**config.mk**
```make
export PLATFORM = ihp-sg13g2
export DESIGN_NAME = emergency_cmd_parser
export DESIGN_NICKNAME = d
export VERILOG_FILES = /design/src/rtl/traffic_pkg.sv /design/src/rtl/emergency_cmd_parser_watchdog.sv /design/src/rtl/emergency_cmd_parser.sv
export SDC_FILE = /design/constraint.sdc
export NUM_CORES = 1
export LEC_CHECK = 0
export BUFFER_PORTS_ARGS = -buffer_cell sg13g2_buf_2
export CAP_MARGIN = 20
export CORE_UTILIZATION = 52
export CTS_CLUSTER_SIZE = 8
export DETAILED_ROUTE_END_ITERATION = 12
export GPL_TIMING_DRIVEN = 0
export PLACE_DENSITY = 0.73
export SYNTH_ARGS = -nofsm -noshare
export SYNTH_HDL_FRONTEND = slang
export SYNTH_SLANG_ARGS = --single-unit
```
**constraint.sdc**
```tcl
create_clock -name CLOCK_50 -period 5.2 [get_ports CLOCK_50]
set_clock_uncertainty 0.15 [all_clocks]
set_input_delay 1.3 -clock CLOCK_50 [delete_from_list [all_inputs] [get_ports CLOCK_50]]
set_output_delay 1.3 -clock CLOCK_50 [all_outputs]
set_load 0.05 [all_outputs]
```
**src/rtl/traffic_pkg.sv**
```systemverilog
// Shared constants for the emergency command path (parser and traffic controller).
// Latency: n/a (declarations only).
// Backpressure: n/a.
// Contents: command byte codes, frame delimiters, checksum XOR mask, parser state
// enum and a legal-command helper. The CHK state encoding exists in every build
// but is only reachable when CMD_CHECKSUM_EN is defined.
package traffic_pkg;

  localparam logic [7:0] CMD_N    = 8'h4E;
  localparam logic [7:0] CMD_S    = 8'h53;
  localparam logic [7:0] CMD_E    = 8'h45;
  localparam logic [7:0] CMD_W    = 8'h57;
  localparam logic [7:0] CMD_C    = 8'h43;
  localparam logic [7:0] SOF_BYTE = 8'h24;
  localparam logic [7:0] EOF_BYTE = 8'h0A;
  localparam logic [7:0] CHK_XOR  = 8'h7F;

  typedef enum logic [1:0] {
    ST_IDLE = 2'd0,
    ST_SOF  = 2'd1,
    ST_CMD  = 2'd2,
    ST_CHK  = 2'd3
  } parser_state_e;

  function automatic logic is_cmd(input logic [7:0] b);
    return (b == CMD_N) || (b == CMD_S) || (b == CMD_E) ||
           (b == CMD_W) || (b == CMD_C);
  endfunction

endpackage

```
**src/rtl/emergency_cmd_parser_watchdog.sv**
```systemverilog
// Hold-window watchdog: prescaler plus seconds down-counter for an active emergency.
// Latency: expire is combinational from state; arm/disarm take effect next cycle.
// Backpressure: defer freezes the counter on the expiry cycle so expiry slips by one clock.
// Ports: CLOCK_50/reset (sync, active-high); arm reloads and arms; disarm clears;
// defer postpones expiry while the parent is busy reporting a frame error;
// expire is a one-cycle expiry request; armed is high while the window is running.
module cmd_watchdog
  #(
    parameter int CLKS_PER_SEC = 50_000_000,
    parameter int HOLD_SECS    = 30
  )
  (
    input  logic CLOCK_50,
    input  logic reset,
    input  logic arm,
    input  logic disarm,
    input  logic defer,
    output logic expire,
    output logic armed
  );

  localparam int PW = $clog2(CLKS_PER_SEC) + 1;

  logic [PW-1:0] presc;
  logic [7:0]    secs;
  logic          wrap;
  logic          last_sec;

  assign wrap     = (presc == PW'(CLKS_PER_SEC - 1));
  assign last_sec = (secs == 8'd1);
  assign expire   = armed && wrap && last_sec && !defer;

  always_ff @(posedge CLOCK_50) begin
    if (reset) begin
      armed <= 1'b0;
      presc <= '0;
      secs  <= '0;
    end else if (arm) begin
      armed <= 1'b1;
      presc <= '0;
      secs  <= 8'(HOLD_SECS);
    end else if (disarm) begin
      armed <= 1'b0;
      presc <= '0;
      secs  <= '0;
    end else if (armed && !(wrap && last_sec && defer)) begin
      if (wrap) begin
        presc <= '0;
        secs  <= secs - 8'd1;
        if (last_sec) armed <= 1'b0;
      end else begin
        presc <= presc + PW'(1);
      end
    end
  end

endmodule

```
**src/rtl/emergency_cmd_parser.sv**
```systemverilog
// Parses '$' CMD LF emergency frames from uart_rx bytes into a validated command strobe.
// Latency: cmd_valid/frame_err one cycle after the terminating/offending rx_done.
// Backpressure: none; the controller must consume every one-cycle strobe.
// Ports: CLOCK_50, reset (sync, active-high), rx_data/rx_done from uart_rx;
// cmd_code/cmd_valid validated command, frame_err/err_count rejects (saturating),
// wd_active while an emergency is held. Optional macro CMD_CHECKSUM_EN adds a
// CHK byte (CMD ^ 0x7F) between CMD and LF.
module emergency_cmd_parser
  import traffic_pkg::*;
  #(
    parameter int CLKS_PER_BIT = 434,
    parameter int GAP_BITS     = 20,
    parameter int CLKS_PER_SEC = 50_000_000,
    parameter int HOLD_SECS    = 30
  )
  (
    input  logic       CLOCK_50,
    input  logic       reset,
    input  logic [7:0] rx_data,
    input  logic       rx_done,
    output logic [7:0] cmd_code,
    output logic       cmd_valid,
    output logic       frame_err,
    output logic [7:0] err_count,
    output logic       wd_active
  );

  localparam int GAP_LIMIT = GAP_BITS * CLKS_PER_BIT;
  localparam int GW        = $clog2(GAP_LIMIT) + 1;

  parser_state_e state, state_nxt;
  logic [7:0]    cmd_lat, cmd_lat_nxt;
  logic [GW-1:0] gap_cnt;
  logic          accept, byte_err, gap_to, ferr_evt;
  logic          wd_expire;

  always_comb begin
    state_nxt   = state;
    cmd_lat_nxt = cmd_lat;
    accept      = 1'b0;
    byte_err    = 1'b0;
    if (rx_done) begin
      case (state)
        ST_IDLE: if (rx_data == SOF_BYTE) state_nxt = ST_SOF;
        ST_SOF: begin
          // A repeated '$' is a harmless resync, not an error.
          if (rx_data == SOF_BYTE) begin
            state_nxt = ST_SOF;
          end else if (is_cmd(rx_data)) begin
            cmd_lat_nxt = rx_data;
            state_nxt   = ST_CMD;
          end else begin
            byte_err  = 1'b1;
            state_nxt = ST_IDLE;
          end
        end
        ST_CMD: begin
          if (rx_data == SOF_BYTE) begin
            byte_err  = 1'b1;
            state_nxt = ST_SOF;
`ifdef CMD_CHECKSUM_EN
          end else if (rx_data == (cmd_lat ^ CHK_XOR)) begin
            state_nxt = ST_CHK;
`else
          end else if (rx_data == EOF_BYTE) begin
            accept    = 1'b1;
            state_nxt = ST_IDLE;
`endif
          end else begin
            byte_err  = 1'b1;
            state_nxt = ST_IDLE;
          end
        end
`ifdef CMD_CHECKSUM_EN
        ST_CHK: begin
          if (rx_data == SOF_BYTE) begin
            byte_err  = 1'b1;
            state_nxt = ST_SOF;
          end else if (rx_data == EOF_BYTE) begin
            accept    = 1'b1;
            state_nxt = ST_IDLE;
          end else begin
            byte_err  = 1'b1;
            state_nxt = ST_IDLE;
          end
        end
`endif
        default: state_nxt = ST_IDLE;
      endcase
    end
  end

  // A byte arriving on the timeout cycle is processed; the timeout is dropped.
  assign gap_to   = (state != ST_IDLE) && !rx_done && (gap_cnt == GW'(GAP_LIMIT - 1));
  assign ferr_evt = byte_err || gap_to;

  always_ff @(posedge CLOCK_50) begin
    if (reset) begin
      state     <= ST_IDLE;
      cmd_lat   <= CMD_C;
      gap_cnt   <= '0;
      cmd_code  <= CMD_C;
      cmd_valid <= 1'b0;
      frame_err <= 1'b0;
      err_count <= '0;
    end else begin
      state     <= gap_to ? ST_IDLE : state_nxt;
      cmd_lat   <= cmd_lat_nxt;
      frame_err <= ferr_evt;
      cmd_valid <= 1'b0;
      if (rx_done || gap_to || state_nxt == ST_IDLE) gap_cnt <= '0;
      else                                           gap_cnt <= gap_cnt + GW'(1);
      // A frame accepted on the expiry cycle wins; only one strobe results.
      if (accept) begin
        cmd_code  <= cmd_lat;
        cmd_valid <= 1'b1;
      end else if (wd_expire) begin
        cmd_code  <= CMD_C;
        cmd_valid <= 1'b1;
      end
      if (ferr_evt && err_count != 8'hFF) err_count <= err_count + 8'd1;
    end
  end

  // Expiry is deferred while frame_err fires so the two strobes never overlap.
  cmd_watchdog #(
    .CLKS_PER_SEC(CLKS_PER_SEC),
    .HOLD_SECS   (HOLD_SECS)
  ) u_watchdog (
    .CLOCK_50(CLOCK_50),
    .reset   (reset),
    .arm     (accept && cmd_lat != CMD_C),
    .disarm  (accept && cmd_lat == CMD_C),
    .defer   (ferr_evt),
    .expire  (wd_expire),
    .armed   (wd_active)
  );

endmodule

```
== Word-level counts from Yosys, hierarchy flattened ==
Index checks and enable logic that the tools add are counted.

* Flip-flop bits (word level): 79
* Bits of input ports: 11
* Output and inout port bits: 19
* Logic and storage cells: 96

* Add/sub/neg operators: 4
* Equality and inequality tests: 15
* Mux-type cells: 30
* Bitwise logic cells: 1
* Reductions and logical operators: 35

{| class="wikitable"
|+ Operators with widths
! cell !! number
|-
| $eq A8 B7 Y1 const B || 6
|-
| $add A27 B1 Y27 const B || 1
|-
| $eq A27 B26 Y1 const B || 1
|-
| $mux W27 || 1
|-
| $mux W5 || 4
|-
| $mux W1 || 17
|-
| $mux W8 || 2
|-
| $add A15 B1 Y15 const B || 1
|-
| $eq A15 B14 Y1 const B || 1
|-
| $logic_and A1 B1 Y1 || 11
|-
| $reduce_bool A3 Y1 || 3
|-
| $add A8 B1 Y8 const B || 1
|-
| $eq A8 B1 Y1 const B || 1
|-
| $eq A8 B4 Y1 const B || 1
|-
| $eq A8 B6 Y1 const B || 1
|-
| $mux W2 || 4
|-
| $ne A8 B7 Y1 const B || 1
|-
| $ne A8 B8 Y1 const B || 1
|-
| $sub A8 B1 Y8 const B || 1
|-
| $logic_or A1 B1 Y1 || 7
|-
| $pmux W2 S3 || 1
|-
| $logic_not A2 Y1 || 2
|-
| $reduce_and A2 Y1 || 2
|-
| $reduce_and A4 Y1 || 1
|-
| other kinds (9) || 13
|}

== Logic depth before layout (Yosys ltp) ==
Gate-level depths: netlist (run 1).

* Word-level depth: 16
* Gate-level depth with buffers: 9
* Gate-level depth less buffers: 7

== Modules after synthesis ==
From an unflattened synthesis (run 1), not the netlist that was laid out.

* Cell total of the unflattened synthesis: 453
* Area total of the unflattened synthesis: 7506.2 um^2

{| class="wikitable"
|+ By module, submodules not included
! module !! instances !! cells each !! area each (um^2) !! seq. area each (um^2)
|-
| emergency_cmd_parser || 1 || 223 || 3855.6 || 2106.5
|-
| cmd_watchdog || 1 || 230 || 3650.6 || 1763.6
|}

== Least setup slack after synthesis (run 1) ==
Ideal clock, no wire load.

* Kind: input to register
* Start: input rx_data[0]
* End: register cmd_code[0]
* Library setup time: 116 ps
* Arrival time: 2341 ps
* Required time: 4934 ps
* Path slack: 2593 ps
* Cell stages on the path: 9
* Path buffers: 2
* Cell sequence: nor4_2 and4_1 nor3_1 a221oi_1 buf_4 nand3_1 buf_2 a22oi_1 or2_1

* Longest elaborated chain between the ends: 13
* Elaborated cells between the ends (all ways): 26
* Those cells by class: eq/ne: 7; mux: 11; reduce/logical: 8

{| class="wikitable"
|+ Ends and longest elaborated chain
! what !! line !! RTL
|-
| start: declaration || emergency_cmd_parser.sv:19 || <nowiki>input logic [7:0] rx_data,</nowiki>
|-
| $eq A8 B7 Y1 || traffic_pkg.sv:26 || <nowiki>return (b == CMD_N) || (b == CMD_S) || (b == CMD_E) ||</nowiki>
|-
| $logic_or A1 B1 Y1 (3 in series) || traffic_pkg.sv:26 ||
|-
| $logic_or A1 B1 Y1 || traffic_pkg.sv:27 || <nowiki>(b == CMD_W) || (b == CMD_C);</nowiki>
|-
| $mux W1 || emergency_cmd_parser.sv:49 || <nowiki>end else if (is_cmd(rx_data)) begin</nowiki>
|-
| $mux W1 || emergency_cmd_parser.sv:47 || <nowiki>if (rx_data == SOF_BYTE) begin</nowiki>
|-
| $pmux W1 S2 || emergency_cmd_parser.sv:43 || <nowiki>case (state)</nowiki>
|-
| $mux W1 || emergency_cmd_parser.sv:42 || <nowiki>if (rx_done) begin</nowiki>
|-
| $logic_or A1 B1 Y1 || emergency_cmd_parser.sv:95 || <nowiki>assign ferr_evt = byte_err || gap_to;</nowiki>
|-
| $logic_not A1 Y1 || emergency_cmd_parser_watchdog.sv:31 || <nowiki>assign expire = armed && wrap && last_sec && !defer;</nowiki>
|-
| $logic_and A1 B1 Y1 || emergency_cmd_parser_watchdog.sv:31 ||
|-
| $reduce_bool A2 Y1 (no source line) || n/a ||
|-
| end signal: assignment || emergency_cmd_parser.sv:115 || <nowiki>cmd_code <= cmd_lat;</nowiki>
|-
| end: declaration || emergency_cmd_parser.sv:21 || <nowiki>output logic [7:0] cmd_code,</nowiki>
|}

Parallel ways exist; a longest one is shown, timed or not.
A chain may end at the register's enable or synchronous reset.

== Worst setup path after layout (run 1) ==
* Start: input rx_data[4]
* End: register u_watchdog.presc[21]

* Longest elaborated chain between the ends: 13
* Elaborated cells between the ends (all ways): 28
* Those cells by class: eq/ne: 7; mux: 10; reduce/logical: 11

{| class="wikitable"
|+ Ends and longest elaborated chain
! what !! line !! RTL
|-
| $eq A8 B7 Y1 || traffic_pkg.sv:26 ||
|-
| $logic_or A1 B1 Y1 (3 in series) || traffic_pkg.sv:26 ||
|-
| $logic_or A1 B1 Y1 || traffic_pkg.sv:27 ||
|-
| $mux W1 || emergency_cmd_parser.sv:49 ||
|-
| $mux W1 || emergency_cmd_parser.sv:47 ||
|-
| $pmux W1 S2 || emergency_cmd_parser.sv:43 ||
|-
| $mux W1 || emergency_cmd_parser.sv:42 ||
|-
| $logic_or A1 B1 Y1 || emergency_cmd_parser.sv:95 ||
|-
| $logic_and A1 B1 Y1 || emergency_cmd_parser_watchdog.sv:46 || <nowiki>end else if (armed && !(wrap && last_sec && defer)) begin</nowiki>
|-
| $logic_not A1 Y1 || emergency_cmd_parser_watchdog.sv:46 ||
|-
| $logic_and A1 B1 Y1 || emergency_cmd_parser_watchdog.sv:46 ||
|-
| end signal: assignment || emergency_cmd_parser_watchdog.sv:52 || <nowiki>presc <= presc + PW'(1);</nowiki>
|-
| end: declaration || emergency_cmd_parser_watchdog.sv:24 || <nowiki>logic [PW-1:0] presc;</nowiki>
|}

Parallel ways exist; a longest one is shown, timed or not.

==> impl_metrics.ini, run 1 <==
[floorplan]
dieArea_sq_um = 23410
initial_core_util_pct = 54.29
taps = 0
io_pins = 30
die-height_um = 153.0
core_area_sq_um = 13340
num_rows = 30
die_w_um = 153.0

[final_layout]
antenna_cells = 0
area_growth_pct = 18.25
n_fill_cell = 674
final_nets = 565
drive_gt1_share_pct = 12.84

[timing]
max_freq_mhz = 328.0
setup_viol = 0
fin_crit_ns = 3.049
slew_headroom_pct = 84.45
finalCritPeriodShare_pct = 58.63
drv_fanout = 1
drv_slew = 0
tns_ns = 0
hold_viol = 0
worst_slew_pin_slew_ns = 0.3900
rsz0062_at_grt = false
final.setup.worst_slack_ns = 2.151

[global_route]
grt_max_degree = 17
grt_overflow_total = 0
antenna_found_initial = 0
grt_pass1_wl_um = 18900
grt_pass1_vias = 3217
track_usage_pct = 7.026

[status]
violations = fanout limit
outcome = finished with violations

[clock_network]
clk_pin_slew_worst_paths_ns = 0.03
numCtsBuffers = 17
cts_hold_buf = 0
cts.sinks = 79
cts_htree_levels = 4
insertion_delay_ns = 0.34
post-cts-setup-buffer-count = 0
cts_root_buf = buf_4
ctsResizeCount = 0
cts_buffer_depth = 2
cts_tree = built

[worst_setup_path]
r2r_cells = 11
r2r-end = u_watchdog.presc[21]$_SDFFE_PP0P_
r2r_slack_ns = 2.92
critPathKind = input pin to flop
start_kind = input pin
crit_fanout = 8
r2r-start = gap_cnt[3]$_SDFF_PP0_
critPathCaptureType = flop
cp.arrival_ns = 3.11
required_ns = 5.26

[drt]
ant_nets = 0
viasPerCell = 5.477
firstDrtPassIters = 4
vias = 3029
wl_metal2_um = 6668
metal3_length_um = 4620
wirelength_um = 11370
drt-initial-drc-count = 119
drc = 0
wl_metal4_um = 86
wl_per_cell_um = 20.57

[synthesis]
synth_xor_area_share_pct = 8.421
ys_top_cells_by_area = dfrbpq_1 (53%), nor2_1 (5.8%), xor2_1 (5.4%), xnor2_1 (3.0%), nand3_1 (2.5%)
synthSimpleGateAreaFrac_pct = 27.62
ys_warn_count = 1
synth.distinct_cells = 35
yosysTopAreaCellShare_pct = 53.46
synthCells = 415
avgSynthCellArea_sq_um = 17.44
synth_compound_area_share_pct = 5.986
yosysSeqAreaShare_pct = 53.46
synthDominantAreaCellType = dfrbpq_1
ys_ff_latch = 79
synth_comb_area_leader = simple AND/OR/NAND/NOR gates
synthMuxAreaShare_pct = 1.253
synth_area_sq_um = 7239

[place]
place_ws_ns = 1.787
hpwl_um = 8889
gp_congestion = 0.5059
port_buffers = 29

[pwr]
vdd_drop_max_mv = 2.963
p_leak_nw = 336.5
p_per_area_nw_per_um2 = 143.1

[min_path]
hold_path_depth = 1
hp-class = flop to flop
worstHoldStart = cmd_lat[7]$_SDFFE_PP0P_
hold_end = cmd_lat[7]$_SDFFE_PP0P_

[run]
maxCapViolations = 0
cell families (layout without fill, tap and decap cells):
group	after synthesis	count (layout)
AND/OR/NAND/NOR	214	214
flip-flops	79	79
AO/OA/AOI/OAI	43	43
XOR/XNOR	42	42
buffers and inverters	31	91
multiplexers	5	5
other	1	79
through the flow:
step,power [mW],area (sq um),utilization [%],std cells,hold WS (ns)
after detailed placement,0.8447,8163,61.21,535,0.1306
after global routing,1.263,8560,64.19,553,0.1560
after global placement,0.8430,8069,60.50,522,0.1324
after floorplan,0.8364,7806,-,493,0.1157
final,1.225,8560,64.19,553,0.1359
after CTS,1.233,8560,64.19,553,0.1398
where the power goes:
group	total (mW)	switching, mW	internal [mW]
combinational	0.0226	0.0166	0.00586
sequential	0.815	0.0000177	0.815
clock	0.388	0.155	0.232
total	1.22	0.172	1.05
layout make-up:
type                    instances  area, sq um  share of cell area, %
flip-flops and latches         79         3870                  45.21
multi-input cells             304         3133                  36.60
tie cells                      79        573.4                  6.698
clock buffers                  17        391.9                  4.578
repair buffers                 42        357.4                  4.176
plain buffers                  15        139.7                  1.632
inverters                      16        88.91                  1.039
clock inverters                 1        5.443                0.06359
layout by cell type (no fill, tap or decap), types with 11 or more instances in the layout:
cell	n
xnor2_1	15
nand4_1	13
dfrbpq_1	79
buf_8	17
inv_1	16
nor2b_1	17
buf_2	33
nor2_1	58
a21oi_1	14
nor3_1	11
o21ai_1	15
nand2_1	24
nand3_1	20
tiehi	79
xor2_1	27
buf_1	22
how the worst max path moves through the flow:
| stage | startpoint | to |
|---|---|---|
| 3_5_place_dp | rx_data[4] | u_watchdog.presc[21]$_SDFFE_PP0P_ |
| 4_1_cts | rx_data[4] | u_watchdog.presc[21]$_SDFFE_PP0P_ |
| 3_3_place_gp | rx_data[4] | u_watchdog.presc[25]$_SDFFE_PP0P_ |
| 6_report | rx_data[4] | u_watchdog.presc[21]$_SDFFE_PP0P_ |
| 2_1_floorplan | rx_data[0] | cmd_code[0]$_SDFFE_PP1P_ |
| 5_1_grt | rx_data[4] | u_watchdog.presc[23]$_SDFFE_PP0P_ |
sequential cells by signal (all words and copies together) (netlist names):
name,cells
cmd_code,8
cmd_lat,8
cmd_valid,1
err_count,8
frame_err,1
gap_cnt,15
state,2
u_watchdog.armed,1
u_watchdog.presc,27
u_watchdog.secs,8
cells in the mapped netlist:
library cell   n
nand3b_1       6
or2_1          9
and3_2         1
mux2_1         5
nor3_2         1
nor2b_1       17
nand4_1       13
or3_1          7
nor3_1        11
nand2_2        1
o21ai_1       15
a221oi_1       5
and3_1         3
nand2b_1      10
or4_1          1
inv_1         15
a22oi_1        9
and2_1         9
buf_1          9
buf_2          4
nor4_1         5
xor2_1        27
and4_1         3
tiehi          1
buf_8          1
nor2_2        10
xnor2_1       15
nor2_1        58
buf_4          1
nand3_1       20
a21oi_1       14
nor4_2         5
inv_2          1
dfrbpq_1      79
nand2_1       24
per-layer routing:
metal	up-vias	global-route usage [%]	share of wire, %
Metal5	-	0	0
Metal2	1335	18.26	59
Metal4	0	0	0.76
Metal3	22	10.75	41
Metal1	1672	-	-
critical path: stages:
cell      delay, ns
buf_2          0.08
nor4_2         0.15
and4_1         0.20
nor3_1         0.05
a221oi_1       0.22
buf_4          0.17
buf_1          0.16
o21ai_1        0.25
nand2_2        0.12
buf_8          0.10
buf_1          0.23
nor2_2         0.08
No activity file was read; power rests on OpenSTA's default activity.
==> run 2, diff against run 1 <==
--- a/config.mk
+++ b/config.mk
@@ -5,13 +5,14 @@
 export SDC_FILE = /design/constraint.sdc
 export NUM_CORES = 1
 export LEC_CHECK = 0
+export ABC_AREA = 1
 export BUFFER_PORTS_ARGS = -buffer_cell sg13g2_buf_2
 export CAP_MARGIN = 20
 export CORE_UTILIZATION = 52
 export CTS_CLUSTER_SIZE = 8
 export DETAILED_ROUTE_END_ITERATION = 12
 export GPL_TIMING_DRIVEN = 0
-export PLACE_DENSITY = 0.73
+export PLACE_DENSITY = 0.72
 export SYNTH_ARGS = -nofsm -noshare
 export SYNTH_HDL_FRONTEND = slang
 export SYNTH_SLANG_ARGS = --single-unit
==> constraint.sdc (replaced) <==
create_clock -name CLOCK_50 -period 3.2 [get_ports CLOCK_50]
set_clock_uncertainty 0.15 [all_clocks]
set_input_delay 0.8 -clock CLOCK_50 [delete_from_list [all_inputs] [get_ports CLOCK_50]]
set_output_delay 0.8 -clock CLOCK_50 [all_outputs]
set_load 0.05 [all_outputs]
==> run 2 against run 1 <==
Net effect:
- the run still ends with fanout limit unresolved
- first-iteration DRC count is 56% higher
- cell area is 3.6% higher
- final cell count increased by 20%
- total power up 62%
- clock-buffer cell count is the same
- non-clock buffer count down 11
- global-route usage rose by 0.44 points
- register-to-register slack worse by 1.6 ns
- via count is 17% higher
- wire length up 7.8%
==> impl_metrics.ini, run 2 <==
[pwr]
p_switching_mw = 0.2790
seqPwrFrac_pct = 66.6
switching_share_pct = 14.03
finalPower_mw = 1.989
combPwrFrac_pct = 1.8
p_leak_nw = 355.6
vdd_drop_max_mv = 9.077
p_per_area_nw_per_um2 = 224.3
power.internal_mw = 1.709
clock_power_share_pct = 31.6

[final_layout]
layout_commonest_cell = nand2_1
seqCellArea_sq_um = 3870
drive_gt1_share_pct = 11.73
final_cells = 665
multiInputGateArea_sq_um = 3231
largest_register_ffs = 27
reg_top3 = u_watchdog.presc: 27 flops, gap_cnt: 15 flops
final_nets = 677
antenna_cells = 0
area_growth_pct = 16.80
regMostFlops = u_watchdog.presc
final_cell_mix = nand2_1 (94), nor2_1 (89), dfrbpq_1 (79), tiehi (79), inv_1 (68)
n_fill_cell = 778

[synthesis]
yosysTopAreaCellShare_pct = 50.97
ys_ff_latch = 79
synthDominantAreaCellType = dfrbpq_1
ys_warn_count = 1
ys_top_cells_by_area = dfrbpq_1 (51%), nand2_1 (9.0%), nor2_1 (8.5%), inv_1 (4.8%), a21oi_1 (4.2%)
yosysMostFrequentCell = nand2_1
ys_dominant_reg_cell = dfrbpq_1
netlist_top_cells_count = nand2_1 (94), nor2_1 (89), dfrbpq_1 (79), inv_1 (67), a21oi_1 (35)
synth.distinct_cells = 29
synth_area_sq_um = 7593
synthCells = 533
avgSynthCellArea_sq_um = 14.25
yosysSeqAreaShare_pct = 50.97

[worst_setup_path]
r2r_cells = 13
r2r_slack_ns = 1.33
start_kind = input pin
critPathCaptureType = flop
crit_fanout = 8
r2r-end = u_watchdog.presc[12]$_SDFFE_PP0P_
cp.arrival_ns = 2.35
r2r-start = u_watchdog.presc[1]$_SDFFE_PP0P_
required_ns = 3.25
critPathKind = input pin to flop

[timing]
max_freq_mhz = 435.6
final.setup.worst_slack_ns = 0.9044
finalCritPeriodShare_pct = 71.74
slew_headroom_pct = 87.34
drv_fanout = 1
hold_viol = 0
worst_slew_pin_slew_ns = 0.3174
setup_viol = 0
drv_slew = 0
tns_ns = 0
rsz0062_at_grt = false
fin_crit_ns = 2.296

[floorplan]
io_pins = 30
dieArea_sq_um = 24290
initial_core_util_pct = 53.78
taps = 0
num_rows = 31
core_area_sq_um = 14120
die_w_um = 155.8
die-height_um = 155.8

[drt]
wl_metal2_um = 6923
drt-initial-drc-count = 186
wl_per_cell_um = 18.43
wirelength_um = 12260
drc = 0
ant_nets = 0
metal3_length_um = 5094
vias = 3556
firstDrtPassIters = 4
wl_metal4_um = 239
viasPerCell = 5.347

[clock_network]
cts_root_buf = buf_4
cts_buffer_depth = 2
cts_tree = built
cts_htree_levels = 4
cts.sinks = 79
ctsResizeCount = 0
post-cts-setup-buffer-count = 0
numCtsBuffers = 17
insertion_delay_ns = 0.34
cts_hold_buf = 0
clk_pin_slew_worst_paths_ns = 0.03

[global_route]
use_metal2_pct = 19.27
grt_overflow_total = 0
antenna_found_initial = 0
grt_pass1_vias = 3644
grt-busiest-layer = Metal2
grt_max_degree = 17
use_metal3_pct = 11.47
use_metal4_pct = 0
track_usage_pct = 7.467
grt_pass1_wl_um = 21020

[place]
gp_congestion = 0.4930
place_ws_ns = 0.5513
place_inst = 647
port_buffers = 28
hpwl_um = 9704

[min_path]
hold_end = gap_cnt[0]$_SDFF_PP0_
hold_path_depth = 1
worstHoldStart = gap_cnt[0]$_SDFF_PP0_
hp-class = flop to flop

[run]
maxCapViolations = 0

[status]
outcome = finished with violations
violations = fanout limit
run 2: worst max-delay path by stage:
stage / start / end / slack [ns] / cells past startpoint
after floorplan: rx_data[4] / u_watchdog.presc[23]$_SDFFE_PP0P_ / 1.13 / 13
after global placement: rx_data[4] / u_watchdog.presc[12]$_SDFFE_PP0P_ / 0.78 / 13
after detailed placement: rx_data[4] / u_watchdog.presc[12]$_SDFFE_PP0P_ / 0.55 / 14
after CTS: rx_data[4] / u_watchdog.presc[12]$_SDFFE_PP0P_ / 0.90 / 14
after global routing: rx_data[4] / u_watchdog.presc[12]$_SDFFE_PP0P_ / 0.77 / 14
final: rx_data[4] / u_watchdog.presc[12]$_SDFFE_PP0P_ / 0.90 / 14
run 2: stage by stage:
step	hold slack, ns	util, %	cell area (sq um)
5_1_grt	0.1395	62.82	8869
6_report	0.1222	62.82	8869
2_1_floorplan	0.09560	-	8159
4_1_cts	0.1296	62.82	8869
3_5_place_dp	0.1196	60.01	8471
3_3_place_gp	0.1098	59.59	8413
run 2: worst max-delay path, stage by stage:
cell     delay (ns)
buf_2          0.06
inv_1          0.08
nand3_1        0.13
nor3_1         0.18
nor2_1         0.07
nand2_1        0.08
nand2_1        0.16
nand2_1        0.08
nand2_2        0.09
buf_4          0.11
buf_1          0.14
nor2_1         0.15
a21oi_1        0.13
nor3_2         0.09
run 2: power groups by stage:
stage,Combinational (mW),Clock (mW),Sequential [mW]
6_report,0.0361,0.629,1.32
5_1_grt,0.0418,0.689,1.32
4_1_cts,0.0347,0.647,1.32
3_5_place_dp,0.0346,0,1.34
3_3_place_gp,0.0325,0,1.34
2_1_floorplan,0.0231,0,1.34
run 2: cells by family (layout without fill, tap and decap cells):
family | count (synthesis) | in the layout | share of synthesized area [%]
simple gates | 304 | 304 | 33.84
buf+inv | 81 | 135 | 6.380
flops | 79 | 79 | 50.97
compound gates | 65 | 65 | 8.146
xor+xnor | 3 | 3 | 0.5735
other cells | 1 | 79 | 0.09558
run 2: layout make-up:
type / instances / area share, %
sequential: 79 / 43.64
clock buffer: 17 / 4.419
tie: 79 / 6.465
buffer: 10 / 0.9820
inverter: 71 / 4.480
clock inverter: 1 / 0.06137
timing repair buffer: 36 / 3.519
multi-input combinational: 372 / 36.44
run 2: routing by layer:
metal | vias to the layer above | part of all wire [%]
Metal5 | - | 0
Metal4 | 0 | 1.9
Metal3 | 54 | 42
Metal2 | 1537 | 56
Metal1 | 1965 | -
==> run 3, diff against run 2 <==
--- a/config.mk
+++ b/config.mk
@@ -5,14 +5,14 @@
 export SDC_FILE = /design/constraint.sdc
 export NUM_CORES = 1
 export LEC_CHECK = 0
-export ABC_AREA = 1
+export ABC_AREA = 0
 export BUFFER_PORTS_ARGS = -buffer_cell sg13g2_buf_2
 export CAP_MARGIN = 20
 export CORE_UTILIZATION = 52
 export CTS_CLUSTER_SIZE = 8
 export DETAILED_ROUTE_END_ITERATION = 12
 export GPL_TIMING_DRIVEN = 0
-export PLACE_DENSITY = 0.72
+export PLACE_DENSITY = 0.73
 export SYNTH_ARGS = -nofsm -noshare
 export SYNTH_HDL_FRONTEND = slang
 export SYNTH_SLANG_ARGS = --single-unit
==> constraint.sdc (replaced) <==
create_clock -name CLOCK_50 -period 2.18 [get_ports CLOCK_50]
set_clock_uncertainty 0.15 [all_clocks]
set_input_delay 0.545 -clock CLOCK_50 [delete_from_list [all_inputs] [get_ports CLOCK_50]]
set_output_delay 0.545 -clock CLOCK_50 [all_outputs]
set_load 0.05 [all_outputs]
==> run 3 against run 2 <==
Net effect:
- the flow still finishes with violations (fanout limit)
- first-iteration DRC count down 28%
- global-route usage down 0.43 points
- via count down 15%
- worst setup slack worse by 0.76 ns
- critical path depth down 2
- final cell count down 17%
- clock power up 47%
- die area down 3.6%
- non-clock buffer count up 12
- cell area down 3.4%
- wire length down 6.9%
- largest cell class unchanged
- highest routed layer unchanged
==> impl_metrics.ini, run 3 (synthesis gave the netlist of run 1 again) <==
[status]
outcome = finished with violations
violations = fanout limit

[clock_network]
numCtsBuffers = 17
cts_buffer_depth = 2
cts_htree_levels = 4
cts.sinks = 79
clk_pin_slew_worst_paths_ns = 0.03
cts_root_buf = buf_4
cts_hold_buf = 0
cts_tree = built
insertion_delay_ns = 0.34

[global_route]
use_metal3_pct = 10.79
use_metal4_pct = 0
grt-busiest-layer = Metal2
grt_pass1_wl_um = 18930
grt_max_degree = 17
track_usage_pct = 7.038
use_metal2_pct = 18.26
grt_overflow_total = 0
antenna_found_initial = 0
grt_pass1_vias = 3223

[timing]
slew_headroom_pct = 87.74
setup_viol = 0
final.setup.worst_slack_ns = 0.1432
rsz0062_at_grt = false
drv_fanout = 1
fin_crit_ns = 2.037
worst_slew_pin_slew_ns = 0.3075
finalCritPeriodShare_pct = 93.43
timing.hold.ws_ns = 0.1359
max_freq_mhz = 491.0
drv_slew = 0
tns_ns = 0
hold_viol = 0

[worst_setup_path]
cp.arrival_ns = 2.11
cpPeakStageDelay_ns = 0.20
r2r-start = gap_cnt[3]$_SDFF_PP0_
r2r_cells = 11
slowest_stage = and4_1
critPathCaptureType = flop
r2r-end = u_watchdog.presc[22]$_SDFFE_PP0P_
start_kind = input pin
critPathKind = input pin to flop
crit_fanout = 8
r2r_slack_ns = 0.23
critPathBufInv = 5
crit_family = buffers and inverters
worstPathCellList = buf_2 -> nor4_2 -> and4_1 -> nor3_1 -> a221oi_1 -> buf_4 -> buf_1 -> nand3_1 -> buf_2 -> buf_1 -> a22oi_1 -> or2_1
required_ns = 2.25

[final_layout]
antenna_cells = 0
area_growth_pct = 18.37
largest_register_ffs = 27
final_nets = 566
multiInputGateArea_sq_um = 3133
drive_gt1_share_pct = 13.00
n_fill_cell = 672
final_util_pct = 64.26
final_cell_mix = dfrbpq_1 (79), tiehi (79), nor2_1 (58), buf_2 (34), xor2_1 (27)
final_cells = 554
reg_top3 = u_watchdog.presc: 27 flops, gap_cnt: 15 flops
finalInstanceArea_sq_um = 8569
seqCellArea_sq_um = 3870
regMostFlops = u_watchdog.presc

[drt]
drt-initial-drc-count = 134
drc = 0
vias = 3027
firstDrtPassIters = 4
viasPerCell = 5.464
wirelength_um = 11410
wl_per_cell_um = 20.60
ant_nets = 0

[place]
hpwl_um = 8889
gp_congestion = 0.5059
port_buffers = 29
dpl_cell_area_sq_um = 8163
place_ws_ns = -0.4782
place_inst = 535

[min_path]
hp-class = flop to flop
hold_end = cmd_lat[7]$_SDFFE_PP0P_
hold_path_depth = 1
worstHoldStart = cmd_lat[7]$_SDFFE_PP0P_

[run]
maxCapViolations = 0

[pwr]
vdd_drop_max_mv = 7.063
p_leak_nw = 336.3
p_per_area_nw_per_um2 = 341.1
finalPower_mw = 2.923

[floorplan]
taps = 0
dieArea_sq_um = 23410
core_area_sq_um = 13340
io_pins = 30
num_rows = 30
die-height_um = 153.0
initial_core_util_pct = 54.29
die_w_um = 153.0
## run 3: layout make-up
class / instances / area share, %
repair buffers: 43 / 4.277
clock inverters: 1 / 0.06352
plain buffers: 15 / 1.630
tie cells: 79 / 6.691
inverters: 16 / 1.037
clock buffers: 17 / 4.573
multi-input cells: 304 / 36.57
flip-flops and latches: 79 / 45.16
## run 3: what timing repair did
item | 4_1_cts | 5_1_grt
setup buffers | 1 | 0
pin swaps | 1 | 1
resized for setup | 0 | 1
setup endpoints to repair | 8 | 10
## run 3: power by group
part	total [mW]	switching, mW	internal, mW
logic	0.0539	0.0397	0.0142
clock network	0.926	0.371	0.554
registers	1.94	0.0000422	1.94
## run 3: how the worst max path moves through the flow
| stage | start | to | slack [ns] | cells past startpoint |
|---|---|---|---|---|
| final | rx_data[4] | cmd_code[1]$_SDFFE_PP1P_ | 0.14 | 12 |
| after global routing | rx_data[4] | cmd_code[0]$_SDFFE_PP1P_ | 0.005 | 12 |
| after CTS | rx_data[4] | u_watchdog.presc[21]$_SDFFE_PP0P_ | 0.02 | 12 |
| after detailed placement | rx_data[4] | u_watchdog.presc[21]$_SDFFE_PP0P_ | -0.48 | 12 |
| after global placement | rx_data[4] | u_watchdog.presc[25]$_SDFFE_PP0P_ | -0.03 | 10 |
| after floorplan | rx_data[0] | cmd_code[0]$_SDFFE_PP1P_ | 0.33 | 9 |
## run 3: per-layer routing
layer   up-vias  wire length [um]
Metal4        0                82
Metal2     1328              6704
Metal1     1674                 -
Metal5        -                 0
Metal3       25              4623
